File: src/rtl/udlx_muldiv_pkg.sv
// Shared encodings for the execute-stage multiply/divide unit.
// Operation codes match op_in as produced by the execute-stage decode.
package udlx_muldiv_pkg;

  localparam logic [1:0] MD_MULT  = 2'd0;
  localparam logic [1:0] MD_MULTU = 2'd1;
  localparam logic [1:0] MD_DIV   = 2'd2;
  localparam logic [1:0] MD_DIVU  = 2'd3;

  localparam logic [1:0] MD_IDLE  = 2'd0;
  localparam logic [1:0] MD_CALC  = 2'd1;
  localparam logic [1:0] MD_FIX   = 2'd2;

endpackage

File: src/rtl/ex_muldiv_unit.sv
// Iterative 32x32 multiply / 32/32 divide for the execute stage.
// Works on magnitudes; signs are restored in the FIX cycle.
module ex_muldiv_unit
  import udlx_muldiv_pkg::*;
#(
  parameter int DATA_WIDTH = 32
) (
  input  logic                  clk,
  input  logic                  rst,
  input  logic                  flush_in,
  input  logic                  start_in,
  input  logic [1:0]            op_in,
  input  logic [DATA_WIDTH-1:0] operand_a_in,
  input  logic [DATA_WIDTH-1:0] operand_b_in,
  output logic                  busy_out,
  output logic                  stall_out,
  output logic                  done_out,
  output logic [DATA_WIDTH-1:0] result_lo_out,
  output logic [DATA_WIDTH-1:0] result_hi_out,
  output logic                  div_by_zero_out
);

  localparam int W  = DATA_WIDTH;
  localparam int CW = $clog2(DATA_WIDTH);

  function automatic logic [W-1:0] neg_w(input logic [W-1:0] x);
    return ~x + W'(1);
  endfunction

  function automatic logic [2*W-1:0] neg_dw(input logic [2*W-1:0] x);
    return ~x + (2*W)'(1);
  endfunction

  logic [1:0]     state_r, state_nxt_s;
  logic [CW-1:0]  cnt_r;
  logic           is_div_r, neg_res_r, neg_rem_r, dz_r;
  logic [2*W-1:0] acc_r;
  logic [W:0]     rem_r;
  logic [W-1:0]   mcand_r;
  logic           busy_r, done_r, dz_out_r;
  logic [W-1:0]   lo_r, hi_r;

  logic           is_signed_s, is_div_s, b_zero_s, start_ok_s;
  logic [W-1:0]   abs_a_s, abs_b_s;
  logic [W:0]     add_s;
  logic [W:0]     rem_sh_s;
  logic [W+1:0]   diff_s;
  logic [2*W-1:0] prod_s;
  logic [W-1:0]   fix_lo_s, fix_hi_s;

  // Operand decode and per-step arithmetic for both datapaths
  always_comb begin
    is_signed_s = (op_in == MD_MULT) || (op_in == MD_DIV);
    is_div_s    = op_in[1];
    b_zero_s    = (operand_b_in == '0);
    start_ok_s  = start_in && (state_r == MD_IDLE) && !flush_in;
    abs_a_s     = (is_signed_s && operand_a_in[W-1]) ? neg_w(operand_a_in) : operand_a_in;
    abs_b_s     = (is_signed_s && operand_b_in[W-1]) ? neg_w(operand_b_in) : operand_b_in;
    add_s       = {1'b0, acc_r[2*W-1:W]} + (acc_r[0] ? {1'b0, mcand_r} : {(W+1){1'b0}});
    rem_sh_s    = {rem_r[W-1:0], acc_r[W-1]};
    diff_s      = {1'b0, rem_sh_s} - {2'b00, mcand_r};
  end

  // Sign restoration and result selection for the FIX cycle
  always_comb begin
    prod_s = neg_res_r ? neg_dw(acc_r) : acc_r;
    if (dz_r) begin
      fix_lo_s = '1;
      fix_hi_s = neg_rem_r ? neg_w(acc_r[W-1:0]) : acc_r[W-1:0];
    end else if (is_div_r) begin
      fix_lo_s = neg_res_r ? neg_w(acc_r[W-1:0]) : acc_r[W-1:0];
      fix_hi_s = neg_rem_r ? neg_w(rem_r[W-1:0]) : rem_r[W-1:0];
    end else begin
      fix_lo_s = prod_s[W-1:0];
      fix_hi_s = prod_s[2*W-1:W];
    end
  end

  // Next-state logic; flush always returns to IDLE
  always_comb begin
    state_nxt_s = MD_IDLE;
    case (state_r)
      MD_IDLE: begin
        if (start_ok_s) begin
          state_nxt_s = (is_div_s && b_zero_s) ? MD_FIX : MD_CALC;
        end else begin
          state_nxt_s = MD_IDLE;
        end
      end
      MD_CALC: begin
        if (flush_in) begin
          state_nxt_s = MD_IDLE;
        end else if (cnt_r == '0) begin
          state_nxt_s = MD_FIX;
        end else begin
          state_nxt_s = MD_CALC;
        end
      end
      MD_FIX:  state_nxt_s = MD_IDLE;
      default: state_nxt_s = MD_IDLE;
    endcase
  end

  // FSM, datapath and output registers
  always_ff @(posedge clk or posedge rst) begin
    if (rst) begin
      state_r   <= MD_IDLE;
      cnt_r     <= '0;
      is_div_r  <= 1'b0;
      neg_res_r <= 1'b0;
      neg_rem_r <= 1'b0;
      dz_r      <= 1'b0;
      acc_r     <= '0;
      rem_r     <= '0;
      mcand_r   <= '0;
      busy_r    <= 1'b0;
      done_r    <= 1'b0;
      dz_out_r  <= 1'b0;
      lo_r      <= '0;
      hi_r      <= '0;
    end else begin
      state_r  <= state_nxt_s;
      busy_r   <= (state_nxt_s != MD_IDLE);
      done_r   <= 1'b0;
      dz_out_r <= 1'b0;
      case (state_r)
        MD_IDLE: begin
          if (start_ok_s) begin
            is_div_r  <= is_div_s;
            neg_res_r <= is_signed_s && (operand_a_in[W-1] ^ operand_b_in[W-1]);
            neg_rem_r <= (op_in == MD_DIV) && operand_a_in[W-1];
            dz_r      <= is_div_s && b_zero_s;
            cnt_r     <= CW'(W - 1);
            mcand_r   <= is_div_s ? abs_b_s : abs_a_s;
            acc_r     <= {{W{1'b0}}, (is_div_s ? abs_a_s : abs_b_s)};
            rem_r     <= '0;
          end
        end
        MD_CALC: begin
          if (!flush_in) begin
            cnt_r <= cnt_r - CW'(1);
            if (is_div_r) begin
              // Restoring step: keep the subtraction only when it does not borrow
              rem_r <= diff_s[W+1] ? rem_sh_s : diff_s[W:0];
              acc_r <= {acc_r[2*W-1:W], acc_r[W-2:0], ~diff_s[W+1]};
            end else begin
              acc_r <= {add_s, acc_r[W-1:1]};
            end
          end
        end
        MD_FIX: begin
          if (!flush_in) begin
            lo_r     <= fix_lo_s;
            hi_r     <= fix_hi_s;
            done_r   <= 1'b1;
            dz_out_r <= dz_r;
          end
        end
        default: begin
          state_r <= MD_IDLE;
        end
      endcase
    end
  end

  assign busy_out        = busy_r;
  assign stall_out       = busy_r | start_ok_s;
  assign done_out        = done_r;
  assign result_lo_out   = lo_r;
  assign result_hi_out   = hi_r;
  assign div_by_zero_out = dz_out_r;

endmodule
File: config.mk
export PLATFORM = ihp-sg13g2
export DESIGN_NAME = ex_muldiv_unit
export DESIGN_NICKNAME = d
export VERILOG_FILES = /design/src/rtl/udlx_muldiv_pkg.sv /design/src/rtl/ex_muldiv_unit.sv
export SDC_FILE = /design/constraint.sdc
export NUM_CORES = 1
export LEC_CHECK = 0
export BUFFER_PORTS_ARGS = -buffer_cell sg13g2_buf_2
export CORE_ASPECT_RATIO = 0.9
export CORE_MARGIN = 35
export CORE_UTILIZATION = 30
export DETAILED_ROUTE_END_ITERATION = 8
export SETUP_SLACK_MARGIN = 0.15
export SYNTH_ARGS = -nofsm -noshare
export SYNTH_HDL_FRONTEND = slang
export SYNTH_SLANG_ARGS = --single-unit
File: constraint.sdc
create_clock -name clk -period 6.8 [get_ports clk]
set_input_delay 0 -clock clk [delete_from_list [all_inputs] [get_ports clk]]
set_output_delay 0 -clock clk [all_outputs]
set_load 0.01 [all_outputs]
File: ihp-sg13g2_excerpts/config.mk
# Some lines of ihp-sg13g2/config.mk
# A value set with ?= is a default, which the design's own settings replace.
export DONT_USE_CELLS += \
sg13g2_lgcp_1 \
sg13g2_sighold \
sg13g2_slgcp_1 \
sg13g2_dfrbp_2
export CORE_MARGIN ?= 17.5
export PLACE_DENSITY ?= 0.65
export MIN_ROUTING_LAYER    ?= Metal2
export MAX_ROUTING_LAYER    ?= Metal5
File: ihp-sg13g2_excerpts/tech.lef
# Some lines of ihp-sg13g2/lef/sg13g2_tech.lef
LAYER Metal1
  TYPE ROUTING ;
  DIRECTION HORIZONTAL ;
  PITCH 0.42 ;
  WIDTH 0.16 ;
END Metal1
LAYER Metal2
  TYPE ROUTING ;
  DIRECTION VERTICAL ;
  PITCH 0.48 ;
  WIDTH 0.20 ;
END Metal2
LAYER Metal3
  TYPE ROUTING ;
  DIRECTION HORIZONTAL ;
  PITCH 0.42 ;
  WIDTH 0.20 ;
END Metal3
LAYER Metal4
  TYPE ROUTING ;
  DIRECTION VERTICAL ;
  PITCH 0.48 ;
  WIDTH 0.20 ;
END Metal4
LAYER Metal5
  TYPE ROUTING ;
  DIRECTION HORIZONTAL ;
  PITCH 0.42 ;
  WIDTH 0.20 ;
END Metal5
# Some lines of ihp-sg13g2/lef/sg13g2_stdcell.lef
SITE CoreSite
  CLASS CORE ;
  SIZE 0.48 BY 3.78 ;
END CoreSite
File: ihp-sg13g2_excerpts/setRC.tcl
# Some lines of ihp-sg13g2/setRC.tcl
# kohm/um and pF/um, for estimates until the routed wires are extracted.
set_layer_rc -layer Metal2 -resistance 2.53519E-03 -capacitance 1.69121E-04
set_layer_rc -layer Metal3 -resistance 1.54329E-03 -capacitance 1.82832E-04
set_layer_rc -layer Metal4 -resistance 6.31424E-04 -capacitance 1.66454E-04
set_layer_rc -layer Metal5 -resistance 6.84051E-04 -capacitance 8.57431E-05
set_wire_rc -signal -resistance 2.07259E-03 -capacitance 1.73072E-04
set_wire_rc -clock -resistance 2.48603E-03 -capacitance 1.44812E-04
File: ihp-sg13g2_excerpts/cells.lib
/* Excerpt of the cell library that the flow read, with its values unchanged. Cells: for some kinds
   of gate, the type with the most total area after synthesis of the first run. Some cells of the
   worst setup path after layout of the first run are included. Some of that path's arcs have their
   delay table, in full. Everything else is left out. */
/* ihp-sg13g2/lib/sg13g2_stdcell_typ_1p20V_25C.lib */
library (sg13g2_stdcell_typ_1p20V_25C) {
  delay_model : table_lookup;
  capacitive_load_unit (1,pf);
  leakage_power_unit : "1pW";
  time_unit : "1ns";
  voltage_unit : "1V";
  input_threshold_pct_fall : 50;
  input_threshold_pct_rise : 50;
  nom_temperature : 25;
  nom_voltage : 1.2;
  output_threshold_pct_fall : 50;
  output_threshold_pct_rise : 50;
  slew_lower_threshold_pct_fall : 20;
  slew_lower_threshold_pct_rise : 20;
  slew_upper_threshold_pct_fall : 80;
  slew_upper_threshold_pct_rise : 80;
  operating_conditions (sg13g2_stdcell_typ_1p20V_25C) {
    process : 1;
    temperature : 25;
    voltage : 1.2;
  }
  lu_table_template (TIMING_DELAY_7x7ds1) {
    variable_1 : input_net_transition;
    variable_2 : total_output_net_capacitance;
  }
  cell (sg13g2_dfrbpq_1) {
    area : 48.9888;
    cell_leakage_power : 510.516;
    pin (Q) {
      direction : "output";
      function : "IQ";
    }
    pin (CLK) {
      direction : "input";
      capacitance : 0.00276968;
    }
    pin (D) {
      direction : "input";
      capacitance : 0.00141962;
    }
    pin (RESET_B) {
      direction : "input";
      capacitance : 0.00508666;
    }
    ff (IQ,IQN) {
      clear : "RESET_B'";
      clocked_on : "CLK";
      next_state : "D";
    }
  }
  cell (sg13g2_nand2_1) {
    area : 7.2576;
    cell_leakage_power : 81.2456;
    pin (Y) {
      direction : "output";
      function : "!(A*B)";
    }
    pin (A) {
      direction : "input";
      capacitance : 0.00288593;
    }
    pin (B) {
      direction : "input";
      capacitance : 0.00297812;
    }
  }
  cell (sg13g2_nand3_1) {
    area : 9.072;
    pin (Y) {
      direction : "output";
      function : "!(A*B*C)";
      timing () {
        related_pin : "B";
        timing_sense : negative_unate;
        timing_type : combinational;
        cell_fall (TIMING_DELAY_7x7ds1) {
          index_1 ("0.0186, 0.0966, 0.174, 0.3294, 0.6408, 1.263, 2.5074");
          index_2 ("0.001, 0.0234, 0.039, 0.0648, 0.108, 0.18, 0.3");
          values ( \
            "0.0533148, 0.188643, 0.281644, 0.435409, 0.692412, 1.12095, 1.83511", \
            "0.0793009, 0.223065, 0.316535, 0.470481, 0.727995, 1.15692, 1.87092", \
            "0.0964369, 0.254611, 0.349713, 0.504202, 0.761771, 1.19054, 1.9057", \
            "0.119542, 0.308527, 0.411013, 0.569884, 0.82877, 1.25777, 1.97299", \
            "0.151558, 0.395689, 0.514605, 0.689952, 0.960926, 1.39386, 2.10871", \
            "0.19783, 0.52577, 0.675432, 0.886294, 1.19177, 1.65365, 2.38264", \
            "0.268195, 0.709684, 0.911292, 1.18024, 1.55747, 2.09096, 2.88425" \
          );
        }
      }
    }
    pin (A) {
      direction : "input";
      capacitance : 0.00287977;
    }
    pin (B) {
      direction : "input";
      capacitance : 0.00300949;
    }
    pin (C) {
      direction : "input";
      capacitance : 0.00297917;
    }
  }
  cell (sg13g2_o21ai_1) {
    area : 9.072;
    cell_leakage_power : 126.64;
    pin (Y) {
      direction : "output";
      function : "!((A1+A2)*B1)";
      timing () {
        related_pin : "A1";
        timing_sense : negative_unate;
        timing_type : combinational;
        cell_fall (TIMING_DELAY_7x7ds1) {
          index_1 ("0.0186, 0.0966, 0.174, 0.3294, 0.6408, 1.263, 2.5074");
          index_2 ("0.001, 0.0234, 0.039, 0.0648, 0.108, 0.18, 0.3");
          values ( \
            "0.0463427, 0.141384, 0.206096, 0.312835, 0.491527, 0.788969, 1.28459", \
            "0.0732122, 0.176555, 0.241735, 0.348663, 0.527427, 0.824863, 1.32033", \
            "0.089886, 0.206298, 0.274053, 0.382101, 0.560917, 0.858647, 1.35448", \
            "0.11147, 0.254549, 0.329951, 0.444608, 0.626838, 0.925009, 1.42063", \
            "0.137592, 0.328458, 0.419869, 0.550991, 0.749079, 1.05726, 1.55546", \
            "0.166737, 0.433131, 0.552685, 0.716619, 0.949946, 1.29328, 1.81636", \
            "0.199399, 0.565233, 0.732938, 0.954609, 1.25187, 1.66783, 2.264" \
          );
        }
      }
    }
    pin (A1) {
      direction : "input";
      capacitance : 0.00337155;
    }
    pin (A2) {
      direction : "input";
      capacitance : 0.0033406;
    }
    pin (B1) {
      direction : "input";
      capacitance : 0.00320963;
    }
  }
  cell (sg13g2_xnor2_1) {
    area : 14.5152;
    cell_leakage_power : 194.767;
    pin (Y) {
      direction : "output";
      function : "!(A^B)";
    }
    pin (A) {
      direction : "input";
      capacitance : 0.00562179;
    }
    pin (B) {
      direction : "input";
      capacitance : 0.00508831;
    }
  }
}
# Word level (Yosys, flattened, before mapping)
# Index checks and enable logic that the tools add are counted.
# totals
ff_bits,206
latch_bits,0
ramBits,0
mem_bits_ro,0
in_bits,70
out_inout_bits,68
elab_cells,95
memories,0
# op_classes
add_sub_neg,8
multipliers,0
div,0
n_lt_le_gt_ge,0
n_eq_ne,7
shift,0
muxes,35
n_bitwise,9
reduce_logical,21
# ops
cell,count
32-bit 2-to-1 mux,16
64-bit 2-to-1 mux,4
32-bit by 1-bit adder with 32-bit output (second input constant),4
32-bit NOT,4
64-bit one-hot mux with 2 select lines,1
64-bit by 1-bit adder with 64-bit output (second input constant),1
64-bit NOT,1
32-bit one-hot mux with 2 select lines,1
33-bit by 32-bit subtractor with 34-bit output,1
32-bit by 32-bit adder with 33-bit output,1
32-bit zero test,1
2-bit 2-to-1 mux,5
5-bit 2-to-1 mux,2
5-bit one-hot mux with 2 select lines,1
2-bit inequality test (second input constant),4
4-bit AND reduction,2
1-bit logical AND,7
5-bit zero test,1
5-bit by 1-bit subtractor with 5-bit output (second input constant),1
2-bit == test (second input constant),2
2-bit zero test,2
1-bit 2-to-1 mux,4
2-bit one-hot mux with 2 select lines,1
2-bit AND reduction,2
other kinds (9),11

# Logic depth before layout (Yosys ltp)
# Gate-level depths: netlist of the first run.
# logic_depth
depth_word,7
depth_mapped,22
mapped_depth_nobuf,14

# Worst setup path before layout of the first run
# OpenSTA, ideal clock, no wires.
# synth_timing
path_type,flip-flop to flip-flop
from,reg acc_r[3]
to,"reg hi_r[31], in the netlist result_hi_out[31]"
setup_time_ns,0.126
t_arrival_ns,2.624
required_ns,6.674
slack_ns,4.050
stages_incl_launch_ff,21
n_path_buf,6
path_cell_list,dfrbpq_1 > buf_8 > or4_1 > buf_4 > nand2b_2 > buf_8 > nor4_2 > nand4_1 > buf_4 > or4_1 > nor4_2 > nand3b_1 > or3_1 > buf_4 > or4_1 > buf_4 > or3_1 > o21ai_1 > xnor2_1 > a221oi_1 > a21oi_2
# synth_between
elab_chain_cells,5
word_cells_on_any_way,8
# synth_lines
item,line_no,source
"start, declared",ex_muldiv_unit.sv:37,logic [2*W-1:0] acc_r;
"start signal, assigned",ex_muldiv_unit.sv:135,"acc_r <= {{W{1'b0}}, (is_div_s ? abs_a_s : abs_b_s)};"
"start signal, assigned",ex_muldiv_unit.sv:145,"acc_r <= {acc_r[2*W-1:W], acc_r[W-2:0], ~diff_s[W+1]};"
"start signal, assigned",ex_muldiv_unit.sv:147,"acc_r <= {add_s, acc_r[W-1:1]};"
64-bit NOT,ex_muldiv_unit.sv:31,return ~x + (2*W)'(1);
64-bit by 1-bit adder with 64-bit output,ex_muldiv_unit.sv:31,
64-bit 2-to-1 mux,ex_muldiv_unit.sv:66,prod_s = neg_res_r ? neg_dw(acc_r) : acc_r;
32-bit 2-to-1 mux,ex_muldiv_unit.sv:70,end else if (is_div_r) begin
32-bit 2-to-1 mux (*),ex_muldiv_unit.sv:67,if (dz_r) begin
"end signal, assigned",ex_muldiv_unit.sv:154,hi_r <= fix_hi_s;
"end, declared",ex_muldiv_unit.sv:41,"logic [W-1:0] lo_r, hi_r;"
# Mark *: on every way between the ends. The rest lies on a longest branch, timed or not.
# A chain may end at the register's enable or synchronous reset.

# Worst setup path in the final report of the first run
# layout_timing
from,reg rem_r[1]
to,reg rem_r[12]
# layout_between
elab_chain_cells,5
# layout_lines
item,line_no,source
"start, declared",ex_muldiv_unit.sv:38,logic [W:0] rem_r;
"start signal, assigned",ex_muldiv_unit.sv:144,rem_r <= diff_s[W+1] ? rem_sh_s : diff_s[W:0];
33-bit by 32-bit subtractor with 34-bit output,ex_muldiv_unit.sv:61,"diff_s = {1'b0, rem_sh_s} - {2'b00, mcand_r};"
32-bit 2-to-1 mux,ex_muldiv_unit.sv:144,
32-bit 2-to-1 mux,ex_muldiv_unit.sv:142,if (is_div_r) begin
32-bit 2-to-1 mux,ex_muldiv_unit.sv:140,if (!flush_in) begin
32-bit one-hot mux with 2 select lines,ex_muldiv_unit.sv:126,case (state_r)
# No other way between the ends. The select of a mux whose other input is x is not followed.

# Use of the excerpt's cells after synthesis of the first run
# synth_cell_usage
lib_cell,count,area_um2
dfrbpq_1,206,10091.7
o21ai_1,305,2767.0
nand2_1,360,2612.7
xnor2_1,170,2467.6
nand3_1,78,707.6
types not in the excerpt (31),1481,14380.6
all cells,2600,33027.2

# Worst setup path after layout of the first run, arc by arc
# With extracted wires. A load is pins plus wire; the timer also models wire resistance, so a delay can differ from the table's value at that load.
# layout_path_start
path_type,flip-flop to flip-flop
launch_clk_at_ns,0.2573
# layout_arcs
lib_cell,arc,edges,input_wire_delay_ns,input_slew_ns,load_pF,arc_delay_ns,t_out_ns
dfrbpq_1,CLK->Q,rise->rise,0.0000,0.0258,0.0359,0.2596,0.5169
inv_1,A->Y,rise->fall,0.0005,0.1508,0.0140,0.1022,0.6196
a221oi_1,A2->Y,fall->rise,0.0000,0.0763,0.0144,0.2610,0.8806
o21ai_1,A1->Y,rise->fall,0.0002,0.2381,0.0081,0.1393,1.0201
a221oi_1,A2->Y,fall->rise,0.0001,0.0884,0.0218,0.3320,1.3521
a221oi_1,B2->Y,rise->fall,0.0004,0.3268,0.0385,0.3394,1.6920
o21ai_1,A1->Y,fall->rise,0.0015,0.2734,0.0036,0.1527,1.8461
nand3_1,B->Y,rise->fall,0.0000,0.1157,0.0156,0.1792,2.0253
o21ai_1,A1->Y,fall->rise,0.0001,0.1570,0.0172,0.2307,2.2562
a21o_1,A1->X,rise->rise,0.0003,0.2037,0.0207,0.2125,2.4690
a22oi_1,A2->Y,rise->fall,0.0002,0.0971,0.0080,0.1104,2.5796
o21ai_1,A1->Y,fall->rise,0.0001,0.0785,0.0438,0.3884,2.9680
nand3_1,B->Y,rise->fall,0.0013,0.4500,0.0290,0.3808,3.3502
buf_1,A->X,fall->fall,0.0005,0.3006,0.0273,0.1972,3.5479
buf_1,A->X,fall->fall,0.0002,0.0934,0.0276,0.1498,3.6978
buf_1,A->X,fall->fall,0.0004,0.0916,0.0342,0.1636,3.8618
buf_1,A->X,fall->fall,0.0009,0.1116,0.0328,0.1670,4.0297
or4_1,C->X,fall->fall,0.0002,0.1077,0.0049,0.2100,4.2399
nand3_1,B->Y,fall->rise,0.0000,0.0471,0.0021,0.0430,4.2830
# layout_capture
t_arrival_ns,4.2830
required_ns,6.9396
slack_ns,2.6566

==> flow_summary.ini, run 1 <==
[clock_network]
htree_num_levels = 2
clk_latency_ns = 0.26
cts_tree = done
cts.sinks = 206
ctsResizeCount = 0
cts_root_buf = buf_16
clk_path_buf_depth = 3
post-cts-setup-buffers = 0
clk_pin_slew_ns = 0.03
cts_made_buffers = 31

[global_route]
grt-ovfl-total = 0
grt_pass1_wl_um = 126000
grt_pass1_vias = 17500
grt_max_degree = 9
grt_antenna_before_repair = 0
grtUsageTotal_pct = 6.57

[synthesis]
synth_nets = 2670
synthTopCellsByCount = nand2_1, o21ai_1, buf_1
synth.area.top_cells = dfrbpq_1, o21ai_1, nand2_1, xnor2_1, buf_1
yosysMostFrequentCell = nand2_1
yosysTopAreaCell = dfrbpq_1
synth_top_area_share_pct = 30.6
synth_seq_area_share_pct = 30.6
ys_types = 36
syn_area_per_cell_um2 = 12.7
syn_area_um2 = 33000
ys_warn_count = 1
syn_inst = 2600
synthFlopType = dfrbpq_1
ys_seq_elements = 206

[drt]
dr.pass1.iters = 5
route.metal4.wl_um = 2770
via_per_inst = 6.59
wl_metal3_um = 43100
num_vias = 17700
wl_per_cell_um = 31.9
drt_iter0_markers = 890
drc = 0
wl_um = 85600
metal2Wirelength_um = 39700
ant_nets = 0

[worst_hold_path]
min_to = neg_res_r$_DFFE_PP0P_
hold_depth = 4
worstHoldPathType = input pin to flip-flop
hp-start = operand_b_in[31]

[sta]
drv_slew = 0
final_hold_viol_count = 0
fin_crit_ns = 4.14
rsz0062_at_grt = false
period_share_pct = 60.9
tns_ns = 0
worst_slew_pin_slew_ns = 0.604
max_slew_margin_pct = 75.9
fmax_mhz = 241
drv_fanout = 0
setup_viol_count_final = 0
finClkSkew_ns = 0.0108

[setup_path]
r2r_slack_ns = 2.66
critPathRequiredTime_ns = 6.94
worstRegToRegCells = 18
cp-startpoint = rem_r[1]$_DFFE_PP0P_
startpoint_type = flip-flop
critPathKind = flip-flop to flip-flop
setup.worst_path.end_class = flip-flop
cp.arrival_ns = 4.28
worst_r2r_endpoint = rem_r[12]$_DFFE_PP0P_
reg2reg_from = rem_r[1]$_DFFE_PP0P_
crit_fanout = 8

[die]
start_util_pct = 30.5
rows = 82
die_area_um2 = 162000
io_pins = 138
die_h_um = 385
die_x_um = 420
core_um2 = 108000
well_tap_count = 0

[final_layout]
final_util_pct = 32.0
final_nets = 2753
drive_gt1_share_pct = 6.86
syn2layout_area_growth_pct = 4.82
n_antenna_cell = 0

[power_and_ir_drop]
power_leakage_uw = 4.75
p_per_area_nw_per_um2 = 125
peakVddDrop_uv = 2020

[place]
io_buffer_count = 137
dp_hpwl_um = 70900
place_congestion = 0.510

[run_status]
status = completed

[run]
maxCapViolations = 0
[worst max-delay path: stages, from the launching register on]
cell and delay (ns):
dfrbpq_1 0.26, inv_1 0.10, a221oi_1 0.26, o21ai_1 0.14, a221oi_1 0.33, a221oi_1 0.34, o21ai_1 0.15, nand3_1 0.18
o21ai_1 0.23, a21o_1 0.21, a22oi_1 0.11, o21ai_1 0.39, nand3_1 0.38, buf_1 0.20, buf_1 0.15, buf_1 0.16
buf_1 0.17, or4_1 0.21, nand3_1 0.04
[power breakdown]
part           switching [µW]  internal (µW)  total [µW]
Combinational             785            459        1240
Clock                     403            707        1110
Sequential                173           1810        1980
[worst max path at each step]
stage,endpoint,slack (ns),depth (start not counted)
6_report,rem_r[12]$_DFFE_PP0P_,2.66,18
5_1_grt,rem_r[8]$_DFFE_PP0P_,2.34,18
4_1_cts,rem_r[8]$_DFFE_PP0P_,2.74,18
3_5_place_dp,rem_r[8]$_DFFE_PP0P_,2.76,18
3_3_place_gp,rem_r[11]$_DFFE_PP0P_,2.86,18
2_1_floorplan,acc_r[0]$_DFFE_PP0P_,3.10,1
[sequential cells by signal (all words and copies together), names as in the netlist]
register,cells
acc_r,64
busy_out,1
cnt_r,5
div_by_zero_out,1
done_out,1
dz_r,1
is_div_r,1
mcand_r,32
neg_rem_r,1
neg_res_r,1
rem_r,32
result_hi_out,32
result_lo_out,32
state_r,2
[stage by stage]
step / cell area [µm²] / cells / total power, µW / worst slack (ns) / hold WS, ns
4_1_cts: 34600 / 2684 / 4300 / 2.74 / 0.00769
3_3_place_gp: 33100 / 2649 / 3200 / 2.86 / 0.234
5_1_grt: 34600 / 2684 / 4510 / 2.34 / 0.0179
3_5_place_dp: 33100 / 2649 / 3200 / 2.76 / 0.233
2_1_floorplan: 33000 / 2600 / 2910 / 3.10 / 0.167
6_report: 34600 / 2684 / 4340 / 2.66 / 0.0475
[kinds of logic after synthesis]
kind of cell / count (synthesis) / share of synthesized area (%)
compound gates: 634 / 18.6
simple gates: 952 / 24.7
flops: 206 / 30.6
mux: 47 / 2.58
buf+inv: 486 / 11.5
xor+xnor: 275 / 12.1
[placed cells by master (no fill, tap or decap), types with 27 or more instances in the layout]
| master | synthesis | routed |
|---|---|---|
| a21oi_1 | 178 | 178 |
| nor2_1 | 189 | 189 |
| xnor2_1 | 170 | 170 |
| nand4_1 | 46 | 46 |
| buf_2 | 32 | 137 |
| nor2b_1 | 41 | 41 |
| buf_16 | 0 | 33 |
| a22oi_1 | 105 | 105 |
| nand3_1 | 78 | 78 |
| a21o_1 | 30 | 30 |
| inv_1 | 147 | 147 |
| nand2b_1 | 35 | 35 |
| o21ai_1 | 305 | 305 |
| buf_1 | 254 | 251 |
| or4_1 | 31 | 31 |
| nand2_1 | 360 | 360 |
| mux2_1 | 47 | 47 |
| xor2_1 | 105 | 105 |
| dfrbpq_1 | 206 | 206 |
| nor3_1 | 61 | 61 |
| and2_1 | 27 | 27 |
[cell type report]
cell class	instances	area, µm²
Multi-Input combinational cell	1908	19100
Timing Repair Buffer	389	3080
Clock inverter	1	7.26
Sequential cell	206	10100
Clock buffer	33	1500
Inverter	147	800
Fill cell	7271	73700
[metal layers]
layer	global-route usage, %	part of all wire (%)	vias up
Metal1	-	-	8949
Metal2	14.2	46	8279
Metal3	12.2	50	467
Metal4	0.0102	3.2	4
Metal5	0	0.025	-
[timing repair]
item | in CTS | in global routing
hold buffers | 1 | 0
setup endpoints to repair | 0 | 0
hold endpoints to repair | 1 | 0
No activity file was read; power rests on OpenSTA's default activity.
==> inputs of run 2 (changes only) <==
clock period = 3.8 ns   (was 6.8 ns; I/O delays follow)
==> run 2 against run 1 <==
Against the previous run: flip-flop and latch count stayed put; non-clock buffer count is 12 higher; hold slack worse by 0.0034 ns; register-to-register slack worse by 2.2 ns; combinational power is 82% higher; sequential power is 79% higher; critical endpoint is now result_hi_out[31]$_DFFE_PP0P_; global-route usage hardly changed; first-iteration DRC count is 6.3% higher.
==> flow_summary.ini, run 2 (synthesis results as in run 1) <==
[run_status]
status = completed

[sta]
period_share_pct = 89.2
fin_crit_ns = 3.39
final_hold_viol_count = 0
drv_slew = 0
max_slew_margin_pct = 75.1
tns_ns = 0
worst_slew_pin_slew_ns = 0.625
drv_fanout = 0
finClkSkew_ns = 0.00999
fmax_mhz = 295
setup_viol_count_final = 0
rsz0062_at_grt = false

[setup_path]
r2r_slack_ns = 0.41
crit_fanout = 7
cp-startpoint = acc_r[12]$_DFFE_PP0P_
cp_common_cell = nor4_2
crit_chain = nor4_2, nand4_1, nor4_2, nand4_1, or4_1, nor4_2, nand3b_1, or3_1, or4_1, or3_1, o21ai_1, xnor2_1, a221oi_1, a21oi_2
critPathKind = flip-flop to flip-flop
critPathRequiredTime_ns = 3.93
cpPeakStageDelay_ns = 0.38
worstRegToRegCells = 14
worst_r2r_endpoint = result_hi_out[31]$_DFFE_PP0P_
critical_path.endpoint = result_hi_out[31]$_DFFE_PP0P_
cpMaxStageDelayCell = nand4_1
setup.worst_path.end_class = flip-flop
startpoint_type = flip-flop
cp.arrival_ns = 3.52
reg2reg_from = acc_r[12]$_DFFE_PP0P_

[final_layout]
fillers = 7270
largest_reg_flops = 64
n_antenna_cell = 0
final_nets = 2765
top_register = acc_r
final_area_um2 = 34700
layout_common_cells = nand2_1, o21ai_1, buf_1, dfrbpq_1, nor2_1
drive_gt1_share_pct = 7.01
final_common_cell = nand2_1
syn2layout_area_growth_pct = 5.11

[global_route]
grt_pass1_wl_um = 125000
grt-ovfl-total = 0
grt_max_degree = 9
grt_pass1_vias = 17300
grt_antenna_before_repair = 0
grtUsageTotal_pct = 6.58

[place]
place_congestion = 0.510
dp_hpwl_um = 71000
io_buffer_count = 137
placed_cell_area_um2 = 33200

[drt]
ant_nets = 0
dr.pass1.iters = 5
drt_iter0_markers = 946
wl_per_cell_um = 31.9
drc = 0
wl_um = 86100
num_vias = 17800
via_per_inst = 6.62

[die]
well_tap_count = 0
die_x_um = 420
rows = 82
start_util_pct = 30.5
io_pins = 138
die_h_um = 385
core_um2 = 108000
die_area_um2 = 162000

[run]
maxCapViolations = 0

[clock_network]
clk_pin_slew_ns = 0.03
cts_root_buf = buf_16
htree_num_levels = 2
ctsResizeCount = 0
cts_made_buffers = 31
cts.sinks = 206
clk_latency_ns = 0.26
clk_path_buf_depth = 3
cts_tree = done

[power_and_ir_drop]
peakVddDrop_uv = 7420
p_per_area_nw_per_um2 = 224
power_leakage_uw = 4.74

[worst_hold_path]
worstHoldPathType = input pin to flip-flop
==> run 2: power by group <==
part | total, µW | internal [µW] | switching, µW
Combinational | 2260 | 826 | 1440
Sequential | 3540 | 3230 | 305
Clock | 1990 | 1260 | 722
Total | 7790 | 5320 | 2460
==> run 2: worst min path at each step <==
stage                                    startpoint                     to  slack, ns  cells past startpoint
final                              operand_b_in[31]  neg_res_r$_DFFE_PP0P_       0.04                      4
after global routing               operand_b_in[31]  neg_res_r$_DFFE_PP0P_       0.02                      4
after CTS                                       rst   is_div_r$_DFFE_PP0P_       0.02                      2
after detailed placement  div_by_zero_out$_DFF_PP0_        div_by_zero_out       0.23                      1
after global placement    div_by_zero_out$_DFF_PP0_        div_by_zero_out       0.23                      1
after floorplan           div_by_zero_out$_DFF_PP0_        div_by_zero_out       0.17                      0
==> run 2: worst max-delay path, delay by kind of cell (launching register included) <==
family	cells	cell delay [ns]
AND/OR/NAND/NOR	10	2.58
AO/OA/AOI/OAI	3	0.35
flip-flops	1	0.25
XOR/XNOR	1	0.08
==> run 2: metal layers <==
metal,vias to the layer above,routed length (µm),track usage (%)
Metal5,-,3,0
Metal3,473,42500,11.9
Metal1,8971,-,-
Metal4,2,3410,0.0485
Metal2,8397,40200,14.6
==> run 2: metrics by stage <==
stage | hold slack, ns | cells | power [µW] | setup WS, ns | util, %
floorplan | 0.167 | 2600 | 5190 | 1.05 | -
global placement | 0.233 | 2656 | 5760 | 0.579 | 30.6
detailed placement | 0.233 | 2656 | 5760 | 0.375 | 30.6
CTS | 0.0158 | 2691 | 7740 | 0.383 | 32.0
global route | 0.0249 | 2696 | 8110 | 0.204 | 32.1
finish | 0.0441 | 2696 | 7790 | 0.409 | 32.1
==> run 2: cell type report <==
cell class              count  area (µm²)  share of cell area [%]
flip-flops and latches    206       10100                    29.1
clock inverters             1        7.26                  0.0209
multi-input cells        1908       19100                    55.1
repair buffers            401        3180                    9.15
clock buffers              33        1500                    4.31
inverters                 147         802                    2.31
==> run 2: repair_timing <==
item	CTS	global route
hold buffers	1	0
setup endpoints to repair	0	21
setup buffers	0	5
hold endpoints to repair	1	0
==> inputs of run 3 (changes only) <==
CTS_BUF_LIST = sg13g2_buf_2   (was default)
==> run 3 against run 2 <==
Against the previous run: critical path depth rose by 2; largest power group unchanged; final area rose by 3.2%; largest cell class unchanged; hold slack improved by 0.022 ns; clock skew rose by 0.044 ns; non-clock buffer count rose by 113; clock-buffer cell count rose by 32; sequential share of layout area fell by 0.89 points.
==> flow_summary.ini, run 3 (synthesis results as in run 1) <==
[clock_network]
cts_tree = done
clk_latency_ns = 0.54
clk_pin_slew_ns = 0.06
clk_path_buf_depth = 3
cts_root_buf = buf_2
htree_num_levels = 3
cts_made_buffers = 58
cts.sinks = 206

[sta]
max_slew_margin_pct = 77.7
setup_viol_count_final = 0
period_share_pct = 90.6
fmax_mhz = 291
drv_slew = 0
fin_ws_ns = 0.358
finClkSkew_ns = 0.0542
worst_slew_pin_slew_ns = 0.559
tns_ns = 0
rsz0062_at_grt = false
fin_crit_ns = 3.44
final_hold_viol_count = 0
drv_fanout = 0

[setup_path]
critPathKind = input pin to flip-flop
worst_r2r_endpoint = result_hi_out[31]$_DFFE_PP0P_
reg2reg_from = acc_r[31]$_DFFE_PP0P_
cp-startpoint = operand_b_in[0]
path_delay_family = simple AND/OR/NAND/NOR gates
setup.worst_path.end_class = flip-flop
startpoint_type = input pin
r2r_slack_ns = 0.46
cp.depth = 16
critPathRequiredTime_ns = 4.21
cp.buffers_inverters = 4
critical_path.endpoint = state_r[1]$_DFF_PP0_
cpPeakStageDelay_ns = 0.42
cp.arrival_ns = 3.85
crit_chain = dlygate4sd3_1, buf_2, nor4_2, and4_1, nand3b_1, nor4_2, nand4_1, nor2_1, nand3b_1, or4_1, nor3_1, dlygate4sd3_1, nand3b_1, dlygate4sd3_1, or2_1, o21ai_1
cpMaxStageDelayCell = dlygate4sd3_1
crit_fanout = 7
worstRegToRegCells = 15

[final_layout]
layout_common_cells = nand2_1, o21ai_1, buf_1, dfrbpq_1, buf_2
final_nets = 2905
fillers = 7227
n_antenna_cell = 0
drive_gt1_share_pct = 7.92
syn2layout_area_growth_pct = 8.44
top_register = acc_r
final_common_cell = nand2_1
largest_reg_flops = 64

[die]
start_util_pct = 30.5
io_pins = 138
die_h_um = 385
die_area_um2 = 162000
core_um2 = 108000
well_tap_count = 0
die_x_um = 420
rows = 82

[drt]
wl_per_cell_um = 30.6
drc = 0
dr.pass1.iters = 5
num_vias = 18600
wl_um = 87700
via_per_inst = 6.47
ant_nets = 0
drt_iter0_markers = 1052

[run]
maxCapViolations = 0

[power_and_ir_drop]
power_leakage_uw = 4.68
p_per_area_nw_per_um2 = 192
peakVddDrop_uv = 7300

[place]
io_buffer_count = 137
place_congestion = 0.510
dp_slack_ns = 0.375
dp_hpwl_um = 71000

[worst_hold_path]
hp-start = operand_a_in[0]
worstHoldPathType = input pin to flip-flop

[global_route]
grt_pass1_wl_um = 128000
grt-ovfl-total = 0
grt_pass1_vias = 18000
grt_max_degree = 9
grtUsageTotal_pct = 6.71
grt_antenna_before_repair = 1

[run_status]
status = completed
run 3: layout make-up:
type                            instances  area, µm²  share of cell area (%)
Timing Repair Buffer                  514       5020                    14.0
Multi-Input combinational cell       1908      19200                    53.5
Clock buffer                           65        590                    1.65
Clock inverter                         27        158                   0.441
Inverter                              147        802                    2.24
Sequential cell                       206      10100                    28.2
run 3: report_power, final:
group	total [µW]	internal, µW	switching (µW)
sequential	3510	3210	303
combinational	2380	923	1460
clock	988	357	627
total	6880	4490	2390
run 3: worst min-delay path: stages:
cell	delay, ns
buf_2	0.09
nand2_1	0.05
xnor2_1	0.08
mux2_1	0.18
a21oi_1	0.10
o21ai_1	0.05
run 3: worst min path at each step:
stage / slack, ns / depth (start not counted) / to
2_1_floorplan: 0.17 / 0 / div_by_zero_out
6_report: 0.07 / 6 / acc_r[1]$_DFFE_PP0P_
3_5_place_dp: 0.23 / 1 / div_by_zero_out
3_3_place_gp: 0.23 / 1 / div_by_zero_out
5_1_grt: 0.003 / 6 / acc_r[1]$_DFFE_PP0P_
4_1_cts: 0.005 / 5 / acc_r[22]$_DFFE_PP0P_
run 3: timing repair:
| action | CTS | global route |
|---|---|---|
| resized for setup | 0 | 1 |
| setup endpoints to repair | 0 | 24 |
| endpoints found under the hold margin | 84 | 3 |
| hold buffers | 112 | 2 |
| setup buffers | 0 | 5 |
run 3: metal layers:
metal / global-route usage (%) / wire length, µm / vias to the layer above
Metal3: 12.1 / 42700 / 528
Metal1: - / - / 9265
Metal2: 14.9 / 41400 / 8762
Metal5: 0 / 43 / -
Metal4: 0.0816 / 3470 / 4
run 3: through the flow:
step | utilization [%] | hold slack (ns) | power, µW | instance area [µm²] | std cells
global placement | 30.6 | 0.233 | 5760 | 33200 | 2656
floorplan | - | 0.167 | 5190 | 33000 | 2600
detailed placement | 30.6 | 0.233 | 5760 | 33200 | 2656
finish | 33.1 | 0.0661 | 6880 | 35800 | 2867
CTS | 33.0 | 0.00499 | 6810 | 35700 | 2860
global route | 33.1 | 0.00308 | 7210 | 35800 | 2867
